File: src/rtl/dmem_bus_bridge.sv
// MEM-stage RAM port to request/grant/response data bus bridge.
// One outstanding access; the pipeline is stalled until the response or timeout.
module dmem_bus_bridge #(
  parameter int TIMEOUT = 256
) (
  input  logic        clk,
  input  logic        rst,
  input  logic        ram_ren_i,
  input  logic        ram_wen_i,
  input  logic [63:0] ram_addr_i,
  input  logic [7:0]  ram_byte_en_i,
  input  logic [63:0] ram_wdata_i,
  output logic [63:0] ram_rdata_o,
  output logic        mem_stall_o,
  output logic        ld_bus_err_o,
  output logic        st_bus_err_o,
  output logic        bus_req_o,
  output logic        bus_we_o,
  output logic [63:0] bus_addr_o,
  output logic [7:0]  bus_be_o,
  output logic [63:0] bus_wdata_o,
  input  logic        bus_gnt_i,
  input  logic        bus_rvalid_i,
  input  logic [63:0] bus_rdata_i,
  input  logic        bus_err_i
);
  localparam int CW = $clog2(TIMEOUT + 1);

  typedef enum logic [1:0] {IDLE, REQ, RESP, DONE} state_t;

  state_t          state;
  logic [63:0]     rdata_q;
  logic            err_q;
  logic            we_q;
  logic [CW-1:0]   cnt;
  logic            acc;
  logic            gnt_now;

  assign acc     = ram_ren_i | ram_wen_i;
  assign gnt_now = bus_req_o & bus_gnt_i;

  // Payload is a pass-through; the MEM stage holds it stable until grant.
  assign bus_req_o   = ((state == IDLE) && acc) || (state == REQ);
  assign bus_we_o    = ram_wen_i;
  assign bus_addr_o  = ram_addr_i & ~64'h7;
  assign bus_be_o    = ram_wen_i ? ram_byte_en_i : 8'hFF;
  assign bus_wdata_o = ram_wdata_i;

  assign mem_stall_o  = ((state == IDLE) && acc) || (state == REQ) || (state == RESP);
  assign ram_rdata_o  = rdata_q;
  assign ld_bus_err_o = (state == DONE) && err_q && !we_q;
  assign st_bus_err_o = (state == DONE) && err_q && we_q;

  always_ff @(posedge clk or posedge rst) begin
    if (rst) begin
      state   <= IDLE;
      rdata_q <= '0;
      err_q   <= 1'b0;
      we_q    <= 1'b0;
      cnt     <= '0;
    end else begin
      case (state)
        IDLE, REQ: begin
          if (gnt_now) begin
            state <= RESP;
            cnt   <= '0;
            we_q  <= ram_wen_i;
          end else if (state == IDLE && acc) begin
            state <= REQ;
          end
        end
        RESP: begin
          if (bus_rvalid_i) begin
            rdata_q <= bus_rdata_i;
            err_q   <= bus_err_i;
            state   <= DONE;
          end else if (cnt == CW'(TIMEOUT)) begin
            // Timed out: flag an error, leave the read data register alone.
            err_q <= 1'b1;
            state <= DONE;
          end else begin
            cnt <= cnt + 1'b1;
          end
        end
        DONE:    state <= IDLE;
        default: state <= IDLE;
      endcase
    end
  end
endmodule

File: config.mk
export PLATFORM = ihp-sg13g2
export DESIGN_NAME = dmem_bus_bridge
export DESIGN_NICKNAME = d
export VERILOG_FILES = /design/src/rtl/dmem_bus_bridge.sv
export SDC_FILE = /design/constraint.sdc
export NUM_CORES = 1
export LEC_CHECK = 0
export BUFFER_PORTS_ARGS = -buffer_cell sg13g2_buf_2
export CAP_MARGIN = 10
export CORE_UTILIZATION = 39
export CTS_BUF_LIST = sg13g2_buf_8 sg13g2_buf_16
export DETAILED_ROUTE_END_ITERATION = 8
export GPL_TIMING_DRIVEN = 0
export HOLD_SLACK_MARGIN = 0.03
export PLACE_DENSITY = 0.88
export SETUP_SLACK_MARGIN = 0.3
export SLEW_MARGIN = 30
export SYNTH_ARGS = -nofsm -noshare
export SYNTH_HDL_FRONTEND = slang
export SYNTH_SLANG_ARGS = --single-unit
File: constraint.sdc
create_clock -name clk -period 2.9 [get_ports clk]
set_clock_uncertainty 0.15 [all_clocks]
set_input_delay 0.725 -clock clk [delete_from_list [all_inputs] [get_ports clk]]
set_output_delay 0.725 -clock clk [all_outputs]
set_load 0.02 [all_outputs]
## Word level (Yosys, flattened, before mapping)

Cells that the tools add are included.

- Bitwise gates (word level): 2
- $add $sub $neg: 1
- Eq/ne operators: 9
- Muxes and demuxes: 12
- Reductions and logical operators: 16

Operators with widths:

| operator | number |
|---|---|
| $mux 9 | 3 |
| $pmux 9 s2 | 1 |
| $add 9x1->9 const B | 1 |
| $eq 9x9->1 const B | 1 |
| $mux 2 | 4 |
| $mux 8 | 1 |
| $reduce_and 2->1 | 4 |
| $ne 2x2->1 const B | 3 |
| $pmux 2 s3 | 1 |
| $eq 2x2->1 const B | 2 |
| $logic_and 1x1->1 | 4 |
| $reduce_and 4->1 | 1 |
| $reduce_bool 2->1 | 2 |
| $ne 3x2->1 const B | 1 |
| $ne 3x3->1 const B | 1 |
| $eq 2x1->1 const B | 1 |
| $logic_not 2->1 | 1 |
| $logic_or 1x1->1 | 2 |
| $mux 1 | 2 |
| $reduce_or 2->1 | 1 |
| $and 1x1->1 | 1 |
| $logic_not 1->1 | 1 |
| $or 1x1->1 | 1 |

- Register bits after elaboration: 77

## Depth between registers and ports, before layout

Gate-level depths: netlist (run 1).

- Word-level depth: 6
- Mapped depth: 6
- Gate-level depth less buffers: 4

## Worst setup path before layout (run 1)

Ideal clock, no wire load.

- Path type: input to output
- Start: input port ram_wen_i
- End: output port mem_stall_o
- Slack: 879 ps
- Data required time: 2025 ps
- Data arrival time: 1146 ps
- Path buffers: 1
- Stages: 3
- Path through: buf_1 nor3_1 o21ai_1

- Cells in the longest elaborated chain, start to end: 4

Ends and longest elaborated chain:

| what | line | source |
|---|---|---|
| start, declared | 9 | `input logic ram_wen_i,` |
| $or 1x1->1 | 39 | `assign acc = ram_ren_i \| ram_wen_i;` |
| $logic_and 1x1->1 | 49 | `assign mem_stall_o = ((state == IDLE) && acc) \|\| (state == REQ) \|\| (state == RESP);` |
| $logic_or 1x1->1 (2 in a row) | 49 |  |
| end, declared | 14 | `output logic mem_stall_o,` |

No other way between the ends.

## Worst setup path in the final report (run 1)

Ends and elaborated chain as after synthesis.

==> results of run 1 <==
[worst min path at each step]
stage / to / from / depth (start not counted) / slack (ps)
after detailed placement: ram_rdata_o[42] / ram_rdata_o[42] / 1 / 160
after floorplan: cnt[4] / cnt[4] / 2 / 130
after global placement: cnt[4] / cnt[4] / 2 / 160
after CTS: ram_rdata_o[53] / ram_rdata_o[53] / 1 / 170
after global routing: ram_rdata_o[36] / ram_rdata_o[36] / 1 / 170
final: ram_rdata_o[62] / ram_rdata_o[62] / 1 / 160
[synth_stat cells, drive strengths merged]
cell type    n  area share
buf        140        0.16
dfrbpq      77        0.56
mux2        65        0.17
a21oi       10       0.013
nand2b      10       0.013
nor2        10       0.011
o21ai        8       0.011
a21o         6       0.011
inv          6      0.0048
nand2        4      0.0048
and4         3      0.0064
nand3        3      0.0040
nand3b       3      0.0056
nand4        3      0.0048
nor2b        3      0.0045
nor4         3      0.0048
a22oi        1      0.0016
and2         1      0.0013
and3         1      0.0019
nor3         1      0.0013
or3          1      0.0019
tielo        1      0.0011
[sequential cells by signal (all words and copies together) (netlist names)]
signal and cells:
ram_rdata_o 64, cnt 9, we_q 1, err_q 1, state 2
[through the flow]
stage / cells / total power, mW / hold WS [ps]
floorplan: 362 / 3.17 / 134
finish: 685 / 4.98 / 163
global placement: 642 / 3.75 / 158
global route: 685 / 5.17 / 174
CTS: 685 / 5.01 / 168
detailed placement: 665 / 3.81 / 159
[metal layers]
| layer | wire length [µm] | up-vias | share of wire |
|---|---|---|---|
| Metal1 | - | 1779 | - |
| Metal2 | 11600 | 1585 | 0.50 |
| Metal3 | 11100 | 57 | 0.48 |
| Metal4 | 480 | 0 | 0.021 |
| Metal5 | 0 | - | 0 |
[cell type report]
cell class                      instances  area, µm²
Clock buffer                           17        749
Timing Repair Buffer                  303       2710
Clock inverter                          3       16.3
Tie cell                                3       21.8
Fill cell                             764       6640
Buffer                                140       1090
Multi-Input combinational cell        136       1870
Inverter                                6       32.7
Sequential cell                        77       3770
[report_power, final]
part           internal [mW]  switching, mW
Sequential              2.11          0.182
Clock                  0.827          0.341
Combinational          0.741          0.779
[kinds of logic (layout without fill, tap and decap cells)]
family	after synthesis	count (layout)	share of synthesized area
simple gates	46	46	0.0656
other cells	1	3	0.00107
buf+inv	146	469	0.166
flops	77	77	0.556
compound gates	25	25	0.0369
mux	65	65	0.174
==> impl_metrics.tcl, run 1 <==
set metrics [dict create \
    crit_chain "buf_2 -> buf_1 -> buf_1 -> nor3_1 -> o21ai_1 -> buf_2" \
    io_buffers 280 \
    dr.pass1.iters 4 \
    rsz0062_at_grt "false" \
    synth_cells 360 \
    reg2reg_slack_ps 1210 \
    setup_ws_ps 653 \
    critPathCaptureType "output pin" \
    ys_warn_count 1 \
    fin_crit_ps 2250 \
    vias 3421 \
    area_delta_synth_final_pct 51.4 \
    max_cap_violations 0 \
    hpwl_mm 20.2 \
    grt_overflow_total 0 \
    synth_area_um2 6780 \
    yosysSeqAreaShare 0.556 \
    cts_root_buffer "buf_8" \
    postCtsSetupRepairBufs 0 \
    drive_gt1_frac 0.448 \
    drtIter0Drc 145 \
    max_slew.worst_pin.slew_ps 299 \
    post-route-period-util 0.775 \
    use_metal2 0.251 \
    core_um2 16900 \
    outcome "complete, but fails checks" \
    design.portCount 412 \
    clk_latency_ps 280 \
    mostFrequentLayoutCells "buf_2 (283), buf_1 (155), dfrbpq_1 (77), mux2_1 (65), buf_16 (16)" \
    synth_cell_types 27 \
    pwr_density_cell_nw_per_um2 485 \
    slowest_delay_ps 160 \
    cp.required_ps 2030 \
    drv_fanout 1 \
    metal4_usage 0.00752 \
    grt_max_degree 17 \
    drv_slew 0 \
    crit_end "mem_stall_o" \
    diodes 0 \
    die_area_um2 27800 \
    drcViolationCount 0 \
    antenna_found_initial 0 \
    peakVddDrop_uv 5940 \
    cts.repair.resized 0 \
    max_freq_ghz 0.445 \
    postCtsHoldBufs 0 \
    final_area_um2 10300 \
    rows 34 \
    worst-path-max-fanout 8 \
    cp_top_family "buffers and inverters" \
    avgSynthCellArea_um2 18.8 \
    cts_tree "built" \
    failed_checks "fanout limit" \
    rr_worst_depth 7 \
    place.gp.congestion 0.777 \
    hold_violations 0 \
    finalSetupTns_ps 0 \
    dp_worst_setup_slack_ps 648 \
    slowest_stage "nor3_1" \
    cts_made_buffers 17 \
    critical_path_class "in -> out" \
    cts.sinks 77 \
    grt_pass1_wl_mm 31.9 \
    placed_area_um2 9500 \
    utilization 0.607 \
    cts.clk_slew.worst_paths_ps 30 \
    reg2reg_from "state[1]" \
    die_h_um 167 \
    worstSetupStartpoint "ram_wen_i" \
    min_path_type "reg -> reg" \
    crit_cells 6 \
    finalSetupViolations 0 \
    arrival_ps 1370 \
    synth-seq-cells 77 \
    r2r_end "ram_rdata_o[27]" \
    track_usage 0.106 \
    via_per_inst 4.99 \
    die_w_um 167 \
    cp.buffers_inverters 4 \
    nNetsFinal 891 \
    ant_nets 0 \
    cellLeakagePower_nw 526 \
    wl_per_cell_um 33.8 \
    floorplan.initialDensity 0.401 \
    grt_pass1_vias 3741 \
    taps 0 \
    slew_headroom 0.881 \
    routed_wirelength_mm 23.1 \
    busiest_layer "Metal2" \
    cts_max_level 4 \
    layout_commonest_cell "buf_2" \
    metal3_usage 0.177 \
    startpoint_type "input pin" \
    clock_path_buffers 2 \
]
Note: power is estimated with default switching activity, not from simulation.
==> run 2, diff against run 1 <==
--- a/config.mk
+++ b/config.mk
@@ -7,12 +7,12 @@
 export LEC_CHECK = 0
 export BUFFER_PORTS_ARGS = -buffer_cell sg13g2_buf_2
 export CAP_MARGIN = 10
-export CORE_UTILIZATION = 39
+export CORE_UTILIZATION = 35
 export CTS_BUF_LIST = sg13g2_buf_8 sg13g2_buf_16
 export DETAILED_ROUTE_END_ITERATION = 8
 export GPL_TIMING_DRIVEN = 0
 export HOLD_SLACK_MARGIN = 0.03
-export PLACE_DENSITY = 0.88
+export PLACE_DENSITY = 0.84
 export SETUP_SLACK_MARGIN = 0.3
 export SLEW_MARGIN = 30
 export SYNTH_ARGS = -nofsm -noshare
==> constraint.sdc (replaced) <==
create_clock -name clk -period 2 [get_ports clk]
set_clock_uncertainty 0.15 [all_clocks]
set_input_delay 0.5 -clock clk [delete_from_list [all_inputs] [get_ports clk]]
set_output_delay 0.5 -clock clk [all_outputs]
set_load 0.02 [all_outputs]
==> run 2 against run 1 <==
  * Critical path type unchanged
  * Wire length down 8.9%
  * Non-clock buffer count up 1
  * Clock-buffer cell count unchanged
  * First-iteration DRC count down 32%
  * Critical path depth unchanged
  * Flip-flop and latch count unchanged
  * Via count down 2.6%
  * Sequential power up 45%
  * Utilization down 6.0 points
  * The flow still finishes with violations (fanout limit)
  * Combinational power up 45%
  * Worst setup slack worse by 320 ps
  * Final cell count up 0.15%
==> impl_metrics.tcl, run 2 (synthesized netlist as in run 1, its figures left out) <==
set metrics [dict create \
    pwr_density_cell_nw_per_um2 698 \
    grt_max_degree 17 \
    utilization 0.548 \
    critPathCaptureType "output pin" \
    rsz0062_at_grt "false" \
    die_area_um2 30300 \
    max_freq_ghz 0.598 \
    dr.pass1.iters 4 \
    drv_fanout 1 \
    dp_cells 665 \
    finalSetupViolations 0 \
    rows 36 \
    grt_pass1_wl_mm 29.5 \
    drv_slew 0 \
    routed_wirelength_mm 21.1 \
    max_slew.worst_pin.slew_ps 248 \
    grt_overflow_total 0 \
    whs_ps 164 \
    min_path_type "reg -> reg" \
    fillerInstances 996 \
    cts_made_buffers 17 \
    hpwl_mm 18.3 \
    design.portCount 412 \
    cts.sinks 77 \
    core_um2 18900 \
    top_layer "Metal4" \
    power.share.clock 0.235 \
    layout_commonest_cell "buf_2" \
    track_usage 0.0893 \
    startpoint_type "input pin" \
    wl_per_cell_um 30.7 \
    drive_gt1_frac 0.461 \
    arrival_ps 1020 \
    p_switching_mw 1.86 \
    worst-path-max-fanout 8 \
    vias 3333 \
    io_buffers 280 \
    clk_latency_ps 280 \
    cellLeakagePower_nw 628 \
    clock_path_buffers 2 \
    die_w_um 174 \
    total_power_mw 7.22 \
    area_delta_synth_final_pct 52.5 \
    failed_checks "fanout limit" \
    nNetsFinal 892 \
    ant_nets 0 \
    fin_crit_ps 1670 \
    setup_ws_ps 328 \
    wl_metal3_mm 10.3 \
    p_comb_frac 0.305 \
    seqPwrFrac 0.460 \
    cp.required_ps 1350 \
    via_per_inst 4.86 \
    slew_headroom 0.901 \
    max_cap_violations 0 \
    cts_max_level 4 \
    outcome "complete, but fails checks" \
    hold_violations 0 \
    cts_root_buffer "buf_8" \
    grt_pass1_vias 3642 \
    die_h_um 174 \
    dp_worst_setup_slack_ps 72.7 \
    internal_power_mw 5.36 \
    placed_area_um2 9500 \
    largest_reg_flops 64 \
    post-route-period-util 0.836 \
    place.gp.congestion 0.685 \
    finalSetupTns_ps 0 \
    wl_metal2_mm 10.4 \
    peakVddDrop_uv 7780 \
    wl_metal4_um 346 \
    diodes 0 \
    taps 0 \
    floorplan.initialDensity 0.359 \
    final_area_um2 10300 \
    drcViolationCount 0 \
    cts.clk_slew.worst_paths_ps 30 \
    drtIter0Drc 98 \
    fin_cells 686 \
    critical_path_class "in -> out" \
    antenna_found_initial 0 \
    mostFrequentLayoutCells "buf_2 (285), buf_1 (151), dfrbpq_1 (75), mux2_1 (65), buf_16 (16)" \
    reg2reg_slack_ps 480 \
    switching_share 0.257 \
    cts_tree "built" \
]
-- run 2: critical path: stages --
cell and delay, ps:
buf_2 70, buf_8 70, buf_8 80, nor3_2 90
o21ai_1 90, buf_2 110
-- run 2: layout make-up --
cell class,count,area (µm²),share of cell area
Multi-Input combinational cell,136,1880,0.182
Sequential cell,77,3780,0.365
Tie cell,3,21.8,0.00211
Timing Repair Buffer,304,2750,0.266
Clock buffer,17,749,0.0725
Buffer,140,1110,0.108
Clock inverter,3,16.3,0.00158
Inverter,6,34.5,0.00333
-- run 2: final timing paths --
kind                                 startpoint               to  depth (start not counted)
worst max-delay path                  ram_wen_i      mem_stall_o                          6
worst min-delay path            ram_rdata_o[59]  ram_rdata_o[59]                          1
worst max register to register         state[1]  ram_rdata_o[14]                          7
worst min register to register  ram_rdata_o[59]  ram_rdata_o[59]                          1
max in group asynchronous                   rst  ram_rdata_o[31]                          5
min in group asynchronous                   rst  ram_rdata_o[39]                          3
-- run 2: timing repair --
| item | 4_1_cts | 5_1_grt |
|---|---|---|
| hold buffers | 0 | 0 |
| pin swaps | 0 | 2 |
| setup buffers | 0 | 1 |
| setup endpoints to repair | 2 | 34 |
| resized for setup | 5 | 8 |
-- run 2: per-layer routing --
metal | up-vias | track usage
Metal5 | - | 0
Metal2 | 1508 | 0.200
Metal1 | 1789 | -
Metal4 | 0 | 0.00492
Metal3 | 36 | 0.157
-- run 2: power by group through the flow --
stage	logic [mW]	clock network, mW	registers [mW]
5_1_grt	2.34	1.78	3.38
3_3_place_gp	2.12	0	3.30
4_1_cts	2.20	1.72	3.32
3_5_place_dp	2.19	0	3.32
6_report	2.21	1.70	3.32
2_1_floorplan	0.932	0	3.65
==> run 3, diff against run 2 <==
--- a/config.mk
+++ b/config.mk
@@ -7,12 +7,12 @@
 export LEC_CHECK = 0
 export BUFFER_PORTS_ARGS = -buffer_cell sg13g2_buf_2
 export CAP_MARGIN = 10
-export CORE_UTILIZATION = 35
+export CORE_UTILIZATION = 39
 export CTS_BUF_LIST = sg13g2_buf_8 sg13g2_buf_16
 export DETAILED_ROUTE_END_ITERATION = 8
 export GPL_TIMING_DRIVEN = 0
 export HOLD_SLACK_MARGIN = 0.03
-export PLACE_DENSITY = 0.84
+export PLACE_DENSITY = 0.88
 export SETUP_SLACK_MARGIN = 0.3
 export SLEW_MARGIN = 30
 export SYNTH_ARGS = -nofsm -noshare
==> constraint.sdc (replaced) <==
create_clock -name clk -period 1.6 [get_ports clk]
set_clock_uncertainty 0.15 [all_clocks]
set_input_delay 0.4 -clock clk [delete_from_list [all_inputs] [get_ports clk]]
set_output_delay 0.4 -clock clk [all_outputs]
set_load 0.02 [all_outputs]
==> run 3 against run 2 <==
  * The flow still finishes with violations (fanout limit)
  * Global-route usage up 2.0 points
  * Design area increased by 3.2%
  * Critical path depth unchanged
  * Flip-flop and latch count is the same
  * Final cell count grew 1.7%
  * Sequential power is 26% higher
  * Utilization rose by 8.4 points
  * Critical path type unchanged
  * Largest cell class unchanged
==> impl_metrics.tcl, run 3 (synthesized netlist as in run 1, its figures left out) <==
set metrics [dict create \
    wl_metal3_mm 11.1 \
    whs_path_depth 3 \
    drtIter0Drc 185 \
    slowest_delay_ps 110 \
    cts_tree "built" \
    antenna_found_initial 0 \
    place.gp.congestion 0.778 \
    via_per_inst 5.03 \
    rsz0062_at_grt "true" \
    pwr_density_cell_nw_per_um2 866 \
    io_buffers 280 \
    reg2reg_from "state[0]" \
    worst-path-max-fanout 4 \
    layout_commonest_cell "buf_2" \
    cp.buffers_inverters 4 \
    postCtsHoldBufs 0 \
    die_h_um 167 \
    post-route-period-util 0.890 \
    slew_headroom 0.897 \
    wl_metal4_um 863 \
    ant_nets 0 \
    failed_checks "fanout limit" \
    dr.pass1.iters 4 \
    total_power_mw 9.24 \
    slowest_stage "buf_2" \
    grt_max_degree 17 \
    grt_overflow_total 0 \
    core_um2 16900 \
    cellLeakagePower_nw 505 \
    drive_gt1_frac 0.479 \
    max_cap_violations 0 \
    hold_end "err_q" \
    routed_wirelength_mm 23.7 \
    nNetsFinal 904 \
    area_delta_synth_final_pct 57.4 \
    grt_pass1_wl_mm 33.0 \
    rr_worst_depth 8 \
    startpoint_type "input pin" \
    arrival_ps 870 \
    holdCritStartpoint "bus_err_i" \
    cts.clk_slew.worst_paths_ps 30 \
    wl_per_cell_um 34.0 \
    clk_latency_ps 280 \
    design.portCount 412 \
    min_path_type "in -> reg" \
    drcViolationCount 0 \
    cts_made_buffers 17 \
    die_area_um2 27800 \
    cts_max_level 4 \
    wl_metal2_mm 11.8 \
    max_freq_ghz 0.702 \
    fin_crit_ps 1420 \
    finalSetupTns_ps 0 \
    critical_path_class "in -> out" \
    reg2reg_slack_ps 350 \
    cp.required_ps 1050 \
    whs_ps 142 \
    mostFrequentLayoutCells "buf_2 (289), buf_1 (148), dfrbpq_1 (75), mux2_1 (65), buf_16 (20)" \
    floorplan.initialDensity 0.401 \
    critPathCaptureType "output pin" \
    cts.sinks 77 \
    vias 3508 \
    setup_ws_ps 176 \
    outcome "complete, but fails checks" \
    hpwl_mm 20.0 \
    largest_reg_flops 64 \
    worstSetupStartpoint "ram_wen_i" \
    crit_chain "buf_16 -> buf_16 -> buf_16 -> nor3_2 -> o21ai_1 -> buf_2" \
    cts_root_buffer "buf_8" \
    track_usage 0.109 \
    r2r_end "ram_rdata_o[12]" \
    clock_path_buffers 2 \
    max_slew.worst_pin.slew_ps 257 \
    finalSetupViolations 0 \
    taps 0 \
    drv_fanout 1 \
    hold_violations 0 \
    grt_pass1_vias 3858 \
    cpMostUsedCell "buf_16" \
    rows 34 \
    die_w_um 167 \
    peakVddDrop_uv 6980 \
    drv_slew 0 \
    diodes 0 \
    cp_top_family "buffers and inverters" \
    dp_worst_setup_slack_ps -213 \
]
==> run 3: changes by cell type in the layout (fill, tap and decap cells not counted), sizes merged <==
cell and delta:
buf +12
==> run 3: worst max path at each step <==
stage                endpoint  cells past startpoint  slack, ps
2_1_floorplan     mem_stall_o                      3        310
3_3_place_gp      mem_stall_o                      5        190
3_5_place_dp   ram_rdata_o[1]                      7       -210
4_1_cts           mem_stall_o                      6        180
5_1_grt          st_bus_err_o                      4        130
6_report          mem_stall_o                      6        180
==> run 3: power by group <==
group          internal (mW)  switching (mW)  total (mW)
logic                   1.50            1.45        2.95
clock network           1.50           0.622        2.12
registers               3.83           0.334        4.17
==> run 3: metal layers <==
metal / track usage / up-vias / part of all wire
Metal5: 0 / - / 0
Metal4: 0.00818 / 0 / 0.036
Metal1: - / 1809 / -
Metal3: 0.180 / 100 / 0.47
Metal2: 0.259 / 1599 / 0.50
==> run 3: stage by stage <==
stage                      util  cell area (µm²)  cells
after floorplan               -             6810    362
after global placement    0.553             9360    642
final                     0.631            10700    698
after CTS                 0.626            10600    697
after global routing      0.631            10700    698
after detailed placement  0.563             9520    665
==> run 3: repair_timing <==
item,CTS,global route
pin swaps,4,2
resized for setup,30,14
setup endpoints to repair,87,67
gates cloned,0,0
setup buffers,12,1
==> run 3: layout make-up <==
type	instances	area (µm²)
buffer	140	1130
multi-input combinational	136	1890
clock inverter	3	16.3
clock buffer	17	749
timing repair buffer	316	3040
tie	3	21.8
inverter	6	38.1
sequential	77	3780
fill	767	6230
==> run 3: worst reg2reg max path, stage by stage (launching register included) <==
cell and delay, ps:
dfrbpq_2 190, buf_1 90, nor2b_2 90, nand2_2 90
buf_4 100, buf_8 90, buf_8 80, buf_4 100
mux2_1 150
